## src/rtl/fetch_queue_stage.sv

```systemverilog
// Instruction fetch stage: PC generation, req/gnt/rvalid fetch, in-order
// instruction queue and the IF/ID register consumed by decode.
module fetch_queue_stage #(
  parameter int unsigned       ADDR_W     = 32,
  parameter int unsigned       DEPTH      = 2,
  parameter logic [ADDR_W-1:0] RESET_ADDR = '0,
  parameter logic [31:0]       NOP_INS    = 32'h0000_0013
) (
  input  logic              clk_i,
  input  logic              rst_i,
  input  logic              dbg_i,
  input  logic              mem_hold_i,
  input  logic              hz_i,
  input  logic              branch_i,
  input  logic [ADDR_W-1:0] branch_target_i,
  input  logic              trap_i,
  input  logic [ADDR_W-1:0] trap_addr_i,
  output logic              imem_req_o,
  output logic [ADDR_W-1:0] imem_addr_o,
  input  logic              imem_gnt_i,
  input  logic              imem_rvalid_i,
  input  logic [31:0]       imem_rdata_i,
  output logic [31:0]       ins_o,
  output logic [ADDR_W-1:0] if_id_pres_addr_o,
  output logic              if_id_valid_o
);

  // state | meaning
  // IDLE  | first cycle after reset, no fetch issued
  // RUN   | normal fetch
  // DRAIN | fetching at redirected PC while stale responses are dropped
  typedef enum logic [1:0] {IDLE = 2'd0, RUN = 2'd1, DRAIN = 2'd2} state_e;

  localparam int unsigned PW      = (DEPTH > 1) ? $clog2(DEPTH) : 1;
  localparam int unsigned CW      = PW + 1;
  localparam logic [CW:0] DEPTH_W = (CW + 1)'(DEPTH);

  state_e state_q, state_d;
  logic   issue_en;

  logic [ADDR_W-1:0] pc_q, pc_d;
  logic [CW-1:0]     out_q, out_d, disc_q, disc_d;

  logic [ADDR_W-1:0] af_mem_q [DEPTH];
  logic [PW-1:0]     af_rd_q, af_rd_d, af_wr_q, af_wr_d;

  logic [ADDR_W-1:0] iq_addr_q [DEPTH];
  logic [31:0]       iq_data_q [DEPTH];
  logic [PW-1:0]     iq_rd_q, iq_rd_d, iq_wr_q, iq_wr_d;
  logic [CW-1:0]     iq_cnt_q, iq_cnt_d;

  logic [31:0]       ins_q, ins_d;
  logic [ADDR_W-1:0] pa_q, pa_d;
  logic              vld_q, vld_d;

  logic [CW:0]       inflight;
  logic              acc, resp, drop, keep, redirect, if_en, pop, push;
  logic [ADDR_W-1:0] target;

  // Capacity counts both queued and in-flight words so a response always fits.
  assign inflight    = {1'b0, out_q} + {1'b0, iq_cnt_q};
  assign imem_req_o  = issue_en && !dbg_i && (inflight < DEPTH_W);
  assign imem_addr_o = pc_q;

  assign acc      = imem_req_o && imem_gnt_i;
  assign resp     = imem_rvalid_i && (out_q != '0);
  assign drop     = resp && (disc_q != '0);
  assign keep     = resp && !drop;
  assign redirect = !dbg_i && (trap_i || branch_i);
  assign target   = trap_i ? trap_addr_i : branch_target_i;
  assign if_en    = !dbg_i && !mem_hold_i && !hz_i;
  assign pop      = if_en && !redirect && (iq_cnt_q != '0);
  assign push     = keep && !redirect;

  always_comb begin
    out_d = out_q;
    if (acc && !resp)      out_d = out_q + CW'(1);
    else if (!acc && resp) out_d = out_q - CW'(1);

    disc_d = disc_q;
    if (redirect)  disc_d = out_d;
    else if (drop) disc_d = disc_q - CW'(1);

    pc_d = pc_q;
    if (redirect) pc_d = target;
    else if (acc) pc_d = pc_q + ADDR_W'(4);

    af_wr_d  = redirect ? '0 : (acc  ? af_wr_q + PW'(1) : af_wr_q);
    af_rd_d  = redirect ? '0 : (keep ? af_rd_q + PW'(1) : af_rd_q);
    iq_wr_d  = redirect ? '0 : (push ? iq_wr_q + PW'(1) : iq_wr_q);
    iq_rd_d  = redirect ? '0 : (pop  ? iq_rd_q + PW'(1) : iq_rd_q);
    iq_cnt_d = iq_cnt_q;
    if (redirect)         iq_cnt_d = '0;
    else if (push && !pop) iq_cnt_d = iq_cnt_q + CW'(1);
    else if (pop && !push) iq_cnt_d = iq_cnt_q - CW'(1);

    ins_d = ins_q;
    pa_d  = pa_q;
    vld_d = vld_q;
    if (if_en) begin
      if (pop) begin
        ins_d = iq_data_q[iq_rd_q];
        pa_d  = iq_addr_q[iq_rd_q];
        vld_d = 1'b1;
      end else begin
        ins_d = NOP_INS;
        vld_d = 1'b0;
      end
    end
  end

  always_ff @(posedge clk_i or posedge rst_i) begin
    if (rst_i) begin
      state_q  <= IDLE;
      pc_q     <= RESET_ADDR;
      out_q    <= '0;
      disc_q   <= '0;
      af_rd_q  <= '0;
      af_wr_q  <= '0;
      iq_rd_q  <= '0;
      iq_wr_q  <= '0;
      iq_cnt_q <= '0;
      ins_q    <= NOP_INS;
      pa_q     <= '0;
      vld_q    <= 1'b0;
    end else begin
      state_q  <= state_d;
      pc_q     <= pc_d;
      out_q    <= out_d;
      disc_q   <= disc_d;
      af_rd_q  <= af_rd_d;
      af_wr_q  <= af_wr_d;
      iq_rd_q  <= iq_rd_d;
      iq_wr_q  <= iq_wr_d;
      iq_cnt_q <= iq_cnt_d;
      ins_q    <= ins_d;
      pa_q     <= pa_d;
      vld_q    <= vld_d;
    end
  end

  // Storage arrays need no reset; pointers and counts qualify their contents.
  always_ff @(posedge clk_i) begin
    if (acc && !redirect) af_mem_q[af_wr_q] <= pc_q;
    if (push) begin
      iq_addr_q[iq_wr_q] <= af_mem_q[af_rd_q];
      iq_data_q[iq_wr_q] <= imem_rdata_i;
    end
  end

  always_comb begin
    state_d = state_q;
    unique case (state_q)
      IDLE:       if (!dbg_i) state_d = RUN;
      RUN, DRAIN: if (!dbg_i) state_d = (disc_d != '0) ? DRAIN : RUN;
      default:    state_d = IDLE;
    endcase
  end

  always_comb begin
    issue_en = (state_q != IDLE);
  end

  assign ins_o             = ins_q;
  assign if_id_pres_addr_o = pa_q;
  assign if_id_valid_o     = vld_q;

  // A response with nothing in flight is a memory protocol error.
  assert property (@(posedge clk_i) disable iff (rst_i) !(imem_rvalid_i && out_q == '0));

endmodule

```

## config.mk

```make
export PLATFORM = asap7
export DESIGN_NAME = fetch_queue_stage
export DESIGN_NICKNAME = d
export VERILOG_FILES = /design/src/rtl/fetch_queue_stage.sv
export SDC_FILE = /design/constraint.sdc
export NUM_CORES = 1
export LEC_CHECK = 0
export ABC_AREA = 0
export BUFFER_PORTS_ARGS = -buffer_cell BUFx4_ASAP7_75t_R
export CAP_MARGIN = 20
export CORE_MARGIN = 1.2
export CORE_UTILIZATION = 35
export CORNER = TC
export CTS_CLUSTER_SIZE = 16
export DETAILED_ROUTE_END_ITERATION = 6
export SLEW_MARGIN = 15
export SYNTH_ARGS = -nofsm -noshare
export SYNTH_HDL_FRONTEND = slang
export SYNTH_SLANG_ARGS = --single-unit
```

## constraint.sdc

```tcl
# times in ps, capacitances in fF
create_clock -name clk_i -period 1410 [get_ports clk_i]
set_clock_uncertainty 15 [all_clocks]
set_input_delay 423 -clock clk_i [delete_from_list [all_inputs] [get_ports clk_i]]
set_output_delay 423 -clock clk_i [all_outputs]
set_load 2 [all_outputs]
```

==> results of run 1 <==
==> Yosys cell counts <==
master / count
DFFASRHQNx1_ASAP7_75t_R: 109
OR5x2_ASAP7_75t_R: 1
AOI211x1_ASAP7_75t_R: 1
NOR2x1_ASAP7_75t_R: 136
OA22x2_ASAP7_75t_R: 1
AO21x2_ASAP7_75t_R: 1
AO32x1_ASAP7_75t_R: 32
OR4x1_ASAP7_75t_R: 12
AOI21x1_ASAP7_75t_R: 5
BUFx3_ASAP7_75t_R: 7
XNOR2x2_ASAP7_75t_R: 21
XNOR2x1_ASAP7_75t_R: 2
AO22x1_ASAP7_75t_R: 1
OA21x2_ASAP7_75t_R: 99
INVx1_ASAP7_75t_R: 181
AOI22x1_ASAP7_75t_R: 3
INVx4_ASAP7_75t_R: 1
NAND2x2_ASAP7_75t_R: 1
OAI21x1_ASAP7_75t_R: 4
AND5x1_ASAP7_75t_R: 1
OA211x2_ASAP7_75t_R: 52
DFFHQNx1_ASAP7_75t_R: 192
AND2x2_ASAP7_75t_R: 44
OR5x1_ASAP7_75t_R: 5
NOR3x1_ASAP7_75t_R: 3
OR2x2_ASAP7_75t_R: 18
BUFx4f_ASAP7_75t_R: 2
AND3x1_ASAP7_75t_R: 9
AO21x1_ASAP7_75t_R: 220
BUFx2_ASAP7_75t_R: 83
TIEHIx1_ASAP7_75t_R: 1
AND4x1_ASAP7_75t_R: 1
OR3x1_ASAP7_75t_R: 23
NAND2x1_ASAP7_75t_R: 195
BUFx6f_ASAP7_75t_R: 6
==> path summary, 6_finish.rpt <==
kind	startpoint	endpoint	slack (ps)
max	dbg_i	imem_req_o	406
min	ins_o[0]	ins_o[0]	43
max reg2reg	state_q[0]	af_mem_q[0][18]	891
min reg2reg	ins_o[0]	ins_o[0]	43
max in group asynchronous	rst_i	if_id_pres_addr_o[15]	854
min in group asynchronous	rst_i	state_q[1]	365
==> flip-flops by register name, indices dropped and copies added, names as in the netlist <==
name / count
if_id_pres_addr_o: 32
af_mem_q: 64
af_wr_q: 1
disc_q: 2
iq_data_q: 64
ins_o: 32
out_q: 2
if_id_valid_o: 1
iq_cnt_q: 2
iq_wr_q: 1
af_rd_q: 1
iq_rd_q: 1
state_q: 2
imem_addr_o: 32
iq_addr_q: 64
==> placed cells by master, fill, tap and decap left out, types with 4 or more instances in the layout <==
master                   count
BUFx2_ASAP7_75t_R           14
BUFx3_ASAP7_75t_R           11
OR4x1_ASAP7_75t_R           12
OR2x2_ASAP7_75t_R           18
XNOR2x2_ASAP7_75t_R         21
AO32x1_ASAP7_75t_R          32
TIEHIx1_ASAP7_75t_R        109
OA211x2_ASAP7_75t_R         52
NAND2x1_ASAP7_75t_R        195
OAI21x1_ASAP7_75t_R          4
AND3x1_ASAP7_75t_R           9
BUFx4_ASAP7_75t_R          202
INVx1_ASAP7_75t_R          179
AOI21x1_ASAP7_75t_R          5
OR5x1_ASAP7_75t_R            5
AO21x1_ASAP7_75t_R         220
DFFHQNx1_ASAP7_75t_R       192
OA21x2_ASAP7_75t_R          99
OR3x1_ASAP7_75t_R           23
DFFASRHQNx1_ASAP7_75t_R    109
BUFx16f_ASAP7_75t_R         20
NOR2x1_ASAP7_75t_R         136
AND2x2_ASAP7_75t_R          44
==> cell families after synthesis <==
family | share of synthesized area, %
AOI/OAI and AO/OA | 20.8
other | 0.0221
xor gates and xnor gates | 1.88
buffers and inverters | 7.97
and+or+nand+nor | 20.2
DFF | 49.1
==> per-layer routing <==
layer / global-route usage, % / vias up / part of all wire [%]
M2: 18.2 / 6955 / 44
M6: 0 / 0 / 0
M4: 2.23 / 110 / 8.3
M1: - / 5157 / -
M3: 13.5 / 565 / 45
M7: 0 / - / 0
M5: 1.33 / 0 / 2.7
==> metrics by stage <==
stage	hold WS (ps)	area, sq um	power [mW]	worst slack [ps]
after floorplan	40.2	203	0.749	471
after detailed placement	42.6	222	0.819	406
after global routing	43.8	230	1.05	404
after CTS	42.2	230	1.02	406
after global placement	42.8	222	0.815	406
final	42.7	230	1.02	406
==> where the power goes <==
part	internal, mW	switching [mW]	leakage (nW)
logic	0.188	0.150	113
registers	0.403	0.0695	60.6
clock network	0.116	0.0897	12.1
total	0.706	0.309	186
==> area by class of cell <==
class                           count  area, sq um
Timing Repair Buffer              214         21.8
Tap cell                          174         5.07
Clock buffer                       39         8.16
Multi-Input combinational cell    891         84.9
Tie cell                          109         4.77
Sequential cell                   301         97.3
Fill cell                        2699          327
Inverter                          182         8.06
==> reports/summary.md, run 1 <==
## GRT
* **via count of the first global-routing pass** 11,700
* **wire length of the first global-routing pass** 6.39 mm
* **GR Util All Layers** 7.20%
* **maximum number of pins on one net before global-route repair** 129
* **global route overflow** 0

## Pwr
* **P per Cell Area** 4420 mW/mm^2
* **Pleak** 186 nW
* **worst voltage drop across the vdd grid** 1.16 mV

## Cells and area
* **area growth from synthesis to final layout** 16.2%
* **# diodes** 0
* **NumNets Final** 1,826
* **non-filler cells, final** 1,910
* **fraction of final layout cells with drive strength greater than 1** 28.5%
* **final core utilization** 41.3%

## Critical path
* **WS Path Type** in2out
* **cell breakdown of the critical path** BUFx4, OR5x2, INVx4, BUFx4
* **cell with the largest stage delay on the worst path** OR5x2_ASAP7_75t_R
* **crit-path max FO** 6
* **maximum single-stage delay on the critical path** 70 ps
* **kind of cell adding the most delay to the critical path** simple AND/OR/NAND/NOR gates
* **Reg2Reg Depth** 8
* **arrival time of the worst setup path** 566 ps
* **capturing element type of the critical path** output pin
* **sum of buffers and inverters on the critical path** 3
* **Startpoint Class** input port
* **total stage count of the critical path** 4
* **Worst Path Required** 972 ps
* **most used cell along the critical path** BUFx4_ASAP7_75t_R

## Clock tree
* **clock latency reported for the late side of the worst-skew pair** 91 ps
* **clock root buffer master** BUFx8_ASAP7_75t_R
* **CTS Buffer Depth** 3
* **number of clock buffers inserted by TritonCTS** 22
* **maximum level of the CTS H-tree** 1
* **number of buffers added to fix hold violations after cts** 0
* **Resize count post-CTS** 0
* **clock input transition at the sequential cells of the worst setup and hold paths** 13 ps
* **number of buffers inserted to repair setup after CTS** 0
* **clk sinks** 301
* **clock tree from TritonCTS** done

## Die
* **width of the chip** 26.2 microns
* **num rows** 87
* **effective utilization at floorplan** 35.6%
* **area of the core** 557 sq um
* **height of the die** 26.2 microns
* **IO Pins** 203
* **Die ar.** 686 sq um

## Timing
* **number of max-slew violations in the final report** 0
* **min Tclk post-route** 1004 ps
* **maximum clock frequency** 996 MHz
* **final hold viol count** 0
* **share of the cycle needed by the critical path after routing** 71.2%
* **setup repair after global routing missed its margin** false
* **measured slew at the worst slew-check pin** 261 ps
* **worst relative slew slack** 18.5%
* **setup tns final** 0 ps
* **final setup fails** 0

## Min path
* **kind of path behind the tightest hold check** reg2reg
* **hold path depth** 1

## Detailed routing
* **per-cell routed wire length** 2.18 microns
* **length of routed M3 wiring** 1.88 mm
* **number of vias per cell** 6.69
* **number of nets with antenna violations after routing** 0
* **M2 Wirelength** 1.84 mm
* **initial drt markers** 260
* **via total after detailed routing** 12,800
* **total routed wirelength** 4.17 mm
* **number of optimization iterations in the first detailed-route pass** 4
* **WL M4** 346 microns
* **drc violations** 0

## Placed design
* **weighted congestion at the end of routability-driven global placement** 0.558
* **total of buffers placed on input and output ports** 202
* **DP HPWL** 2.84 mm
* **Inst Count DP** 1,871

## Synthesis
* **synthesized cell area** 198 sq um
* **part of the Yosys area used for sequential elements** 49.1%
* **synth top area cells** DFFHQNx1_ASAP7_75t_R (28%), DFFASRHQNx1_ASAP7_75t_R (21%), AO21x1_ASAP7_75t_R (9.7%)
* **total number of yosys warnings** 1
* **Distinct cells, synth** 35
* **gate count of the mapped netlist** 1,473
* **Yosys top cell area share** 28.3%
* **cell accounting for the most synthesized area** DFFHQNx1_ASAP7_75t_R
* **post-synthesis sequential element count** 301
* **mean cell area of the mapped netlist** 0.134 sq um

## Outcome
* **status** finished, final reports clean

## Job
* **count of maximum capacitance violations** 0

No activity file was read; power rests on OpenSTA's default activity.
==> inputs of run 2 (changes only) <==
==> constraint.sdc (replaced) <==
# times in ps, capacitances in fF
create_clock -name clk_i -period 920 [get_ports clk_i]
set_clock_uncertainty 15 [all_clocks]
set_input_delay 276 -clock clk_i [delete_from_list [all_inputs] [get_ports clk_i]]
set_output_delay 276 -clock clk_i [all_outputs]
set_load 2 [all_outputs]
==> run 2 against run 1 <==
Against the previous run: worst setup slack worse by 200 ps; critical endpoint unchanged; non-clock buffer count is 2 higher; routed wire length is 0.62% lower.
==> reports/summary.md, run 2 (synthesis gave the netlist of run 1 again) <==
## GRT
* **global route overflow** 0
* **via count of the first global-routing pass** 11,700
* **M3 global-route usage** 13.4%
* **global-route track usage on M2** 18.1%
* **M4 track demand over resource in global routing** 2.09%
* **GR Util All Layers** 7.15%
* **wire length of the first global-routing pass** 6.35 mm
* **peak-usage layer in the global routing report** M2
* **maximum number of pins on one net before global-route repair** 129

## Timing
* **maximum clock frequency** 1410 MHz
* **number of max-slew violations in the final report** 0
* **setup tns final** 0 ps
* **final hold viol count** 0
* **min Tclk post-route** 709 ps
* **measured slew at the worst slew-check pin** 269 ps
* **worst relative slew slack** 15.8%
* **setup repair after global routing missed its margin** false
* **share of the cycle needed by the critical path after routing** 77.1%
* **final setup margin** 211 ps
* **final setup fails** 0

## Clock tree
* **number of buffers added to fix hold violations after cts** 0
* **CTS Buffer Depth** 3
* **Resize count post-CTS** 0
* **clock tree from TritonCTS** done
* **clock root buffer master** BUFx8_ASAP7_75t_R
* **clock latency reported for the late side of the worst-skew pair** 91 ps
* **clock input transition at the sequential cells of the worst setup and hold paths** 14 ps
* **clk sinks** 301
* **maximum level of the CTS H-tree** 1
* **number of buffers inserted to repair setup after CTS** 0
* **number of clock buffers inserted by TritonCTS** 22

## Pwr
* **Pleak** 188 nW
* **worst voltage drop across the vdd grid** 1.63 mV
* **P per Cell Area** 6730 mW/mm^2

## Cells and area
* **largest registers** af_mem_q x64, iq_addr_q x64, iq_data_q x64
* **most frequent standard cell in the layout excluding fill and tap cells** AO21x1_ASAP7_75t_R
* **# diodes** 0
* **count of filler cells inserted in the layout** 2,736
* **final core utilization** 41.4%
* **area growth from synthesis to final layout** 16.6%
* **NumNets Final** 1,828
* **multi-input logic area** 84.9 sq um
* **register area** 97.3 sq um
* **most frequent cells in the layout** AO21x1_ASAP7_75t_R (220), BUFx4_ASAP7_75t_R (202), NAND2x1_ASAP7_75t_R (195)
* **fraction of final layout cells with drive strength greater than 1** 28.5%

## Detailed routing
* **via total after detailed routing** 12,900
* **initial drt markers** 242
* **length of routed M3 wiring** 1.83 mm
* **WL M4** 346 microns
* **total routed wirelength** 4.15 mm
* **per-cell routed wire length** 2.17 microns
* **number of optimization iterations in the first detailed-route pass** 4
* **M2 Wirelength** 1.84 mm
* **drc violations** 0
* **number of vias per cell** 6.73
* **number of nets with antenna violations after routing** 0

## Die
* **height of the die** 26.2 microns
* **IO Pins** 203
* **width of the chip** 26.2 microns
* **Die ar.** 686 sq um
* **area of the core** 557 sq um
* **effective utilization at floorplan** 35.6%
* **num rows** 87

## Min path
* **kind of path behind the tightest hold check** reg2reg

## Outcome
* **status** finished, final reports clean

## Placed design
* **DP HPWL** 2.82 mm
* **setup slack at placement** 211 ps
* **weighted congestion at the end of routability-driven global placement** 0.552
* **total of buffers placed on input and output ports** 202

## Critical path
* **capturing element type of the critical path** output pin
* **Worst Path Required** 629 ps
* **arrival time of the worst setup path** 418 ps
* **Register-to-Register Setup Slack** 432 ps
* **Startpoint Class** input port
* **crit-path max FO** 6
* **WS Path Type** in2out

## Job
* **count of maximum capacitance violations** 0

==> run 2: cell types whose count changed in the layout (fill, tap and decap cells not counted), sizes merged <==
cell,before,now
BUF,253,252
INV,182,183
==> run 2: critical path, stage by stage <==
cell	delay, ps
BUFx4_ASAP7_75t_R	26
OR5x2_ASAP7_75t_R	70
INVx4_ASAP7_75t_R	16
BUFx4_ASAP7_75t_R	28
==> run 2: cell type report <==
cell class | instances | area share, %
tap | 174 | 2.20
clock inverter | 1 | 0.0316
inverter | 182 | 3.49
multi-input combinational | 891 | 36.8
sequential | 301 | 42.2
tie | 109 | 2.07
clock buffer | 36 | 3.42
timing repair buffer | 216 | 9.87
==> run 2: routing by layer <==
metal | vias to the layer above | part of all wire, %
M1 | 5159 | -
M2 | 6970 | 44
M3 | 606 | 44
M4 | 121 | 8.3
M5 | 2 | 3.2
M6 | 0 | 0
M7 | - | 0
==> run 2: final timing paths <==
check                      startpoint              end  depth (start not counted)
max                             dbg_i       imem_req_o                          4
min                          ins_o[4]         ins_o[4]                          1
max reg2reg                  out_q[0]  af_mem_q[0][14]                          8
min reg2reg                  ins_o[4]         ins_o[4]                          1
max in group asynchronous       rst_i         ins_o[4]                          3
min in group asynchronous       rst_i       state_q[1]                          2
==> run 2: stage by stage <==
stage                     power (mW)  hold WS [ps]  instances  area, sq um
after floorplan                 1.15          40.2       1581          203
after global placement          1.25          42.2       1871          222
after detailed placement        1.25          43.0       1871          222
after CTS                       1.56          42.7       1908          230
after global routing            1.61          45.1       1910          231
final                           1.55          42.3       1910          231
==> run 2: report_power, final <==
part	leakage, nW	switching, mW	total [mW]	internal [mW]
clock	11.9	0.137	0.310	0.173
combinational	116	0.234	0.525	0.291
sequential	60.6	0.102	0.719	0.617
total	188	0.473	1.55	1.08
==> inputs of run 3 (changes only) <==
==> constraint.sdc (replaced) <==
# times in ps, capacitances in fF
create_clock -name clk_i -period 670 [get_ports clk_i]
set_clock_uncertainty 15 [all_clocks]
set_input_delay 201 -clock clk_i [delete_from_list [all_inputs] [get_ports clk_i]]
set_output_delay 201 -clock clk_i [all_outputs]
set_load 2 [all_outputs]
==> run 3 against run 2 <==
Against the previous run: critical path depth unchanged; sequential power is 38% higher; register-to-register slack lost 210 ps; total power rose by 37%; die area is the same; non-clock buffer count is 3 higher.
==> reports/summary.md, run 3 (synthesis gave the netlist of run 1 again) <==
## GRT
* **via count of the first global-routing pass** 11,700
* **wire length of the first global-routing pass** 6.31 mm
* **global route overflow** 0
* **maximum number of pins on one net before global-route repair** 129
* **GR Util All Layers** 7.05%

## Critical path
* **arrival time of the worst setup path** 343 ps
* **start point of the critical path** dbg_i
* **WS Path Type** in2out
* **Register-to-Register Setup Slack** 224 ps
* **Startpoint Class** input port
* **Worst R2R Start** out_q[0]
* **Worst Path Required** 454 ps
* **capturing element type of the critical path** output pin
* **worst setup path endpoint** imem_req_o
* **Reg2Reg Depth** 8
* **Reg-to-Reg End** af_mem_q[0][14]
* **crit-path max FO** 6

## Min path
* **hold path depth** 1
* **kind of path behind the tightest hold check** reg2reg
* **startpoint of the worst hold path** ins_o[1]

## Timing
* **maximum clock frequency** 1790 MHz
* **final setup fails** 0
* **final hold viol count** 0
* **setup tns final** 0 ps
* **number of max-slew violations in the final report** 0
* **measured slew at the worst slew-check pin** 232 ps
* **worst hold slack** 42.7 ps
* **setup repair after global routing missed its margin** false
* **share of the cycle needed by the critical path after routing** 83.5%
* **worst relative slew slack** 27.5%
* **min Tclk post-route** 559 ps

## Clock tree
* **clock tree from TritonCTS** done
* **clock root buffer master** BUFx8_ASAP7_75t_R
* **CTS Buffer Depth** 3
* **maximum level of the CTS H-tree** 1
* **number of clock buffers inserted by TritonCTS** 22
* **clock input transition at the sequential cells of the worst setup and hold paths** 14 ps
* **Resize count post-CTS** 0
* **clk sinks** 301
* **number of buffers added to fix hold violations after cts** 0
* **number of buffers inserted to repair setup after CTS** 0
* **clock latency reported for the late side of the worst-skew pair** 91 ps

## Detailed routing
* **via total after detailed routing** 13,000
* **number of vias per cell** 6.77
* **initial drt markers** 210
* **per-cell routed wire length** 2.15 microns
* **drc violations** 0
* **number of optimization iterations in the first detailed-route pass** 4
* **number of nets with antenna violations after routing** 0
* **total routed wirelength** 4.12 mm

## Die
* **height of the die** 26.2 microns
* **area of the core** 557 sq um
* **width of the chip** 26.2 microns
* **IO Pins** 203
* **num rows** 87
* **effective utilization at floorplan** 35.6%
* **Die ar.** 686 sq um

## Cells and area
* **count of filler cells inserted in the layout** 2,696
* **NumNets Final** 1,831
* **most frequent standard cell in the layout excluding fill and tap cells** AO21x1_ASAP7_75t_R
* **fraction of final layout cells with drive strength greater than 1** 28.6%
* **register area** 97.3 sq um
* **multi-input logic area** 84.9 sq um
* **most frequent cells in the layout** AO21x1_ASAP7_75t_R (220), BUFx4_ASAP7_75t_R (202), NAND2x1_ASAP7_75t_R (195)
* **# diodes** 0
* **largest registers** af_mem_q x64, iq_addr_q x64, iq_data_q x64
* **area growth from synthesis to final layout** 16.5%

## Pwr
* **worst voltage drop across the vdd grid** 2.73 mV
* **Pleak** 187 nW
* **P per Cell Area** 9250 mW/mm^2

## Placed design
* **weighted congestion at the end of routability-driven global placement** 0.555
* **DP HPWL** 2.90 mm
* **total of buffers placed on input and output ports** 202

## Outcome
* **status** finished, final reports clean

## Job
* **count of maximum capacitance violations** 0

==> run 3: per-stage QoR <==
| step | area, sq um | worst slack [ps] | power (mW) | instances | util, % |
|---|---|---|---|---|---|
| global route | 231 | 108 | 2.21 | 1914 | 41.4 |
| detailed placement | 223 | 107 | 1.72 | 1876 | 40.0 |
| finish | 231 | 111 | 2.13 | 1914 | 41.4 |
| CTS | 231 | 110 | 2.15 | 1914 | 41.4 |
| floorplan | 203 | 35.2 | 1.58 | 1581 | - |
| global placement | 223 | 110 | 1.71 | 1876 | 40.0 |
==> run 3: cell type report <==
class	count	area share (%)
Clock inverter	1	0.0316
Inverter	182	3.50
Tie cell	109	2.07
Multi-Input combinational cell	891	36.8
Sequential cell	301	42.2
Clock buffer	37	3.45
Timing Repair Buffer	219	9.76
Tap cell	174	2.20
==> run 3: report_power, final <==
group / switching (mW) / internal, mW
Clock: 0.189 / 0.240
Combinational: 0.319 / 0.395
Sequential: 0.142 / 0.848
Total: 0.650 / 1.48
==> run 3: routing by layer <==
layer	global-route usage, %	wire length (microns)	vias to the layer above
M7	0	0	-
M6	0	0	0
M5	1.40	120	0
M4	2.15	342	119
M3	13.3	1830	575
M2	17.8	1830	7098
M1	-	-	5167
==> run 3: how the worst min path moves through the flow <==
stage	endpoint	slack, ps
2_1_floorplan	ins_o[0]	40
3_3_place_gp	ins_o[4]	42
3_5_place_dp	ins_o[4]	43
4_1_cts	ins_o[4]	42
5_1_grt	ins_o[4]	45
6_report	ins_o[1]	43
==> run 3: critical path, cell delays in order <==
cell and delay, ps:
BUFx4_ASAP7_75t_R 26, OR5x2_ASAP7_75t_R 70, INVx4_ASAP7_75t_R 16, BUFx4_ASAP7_75t_R 28
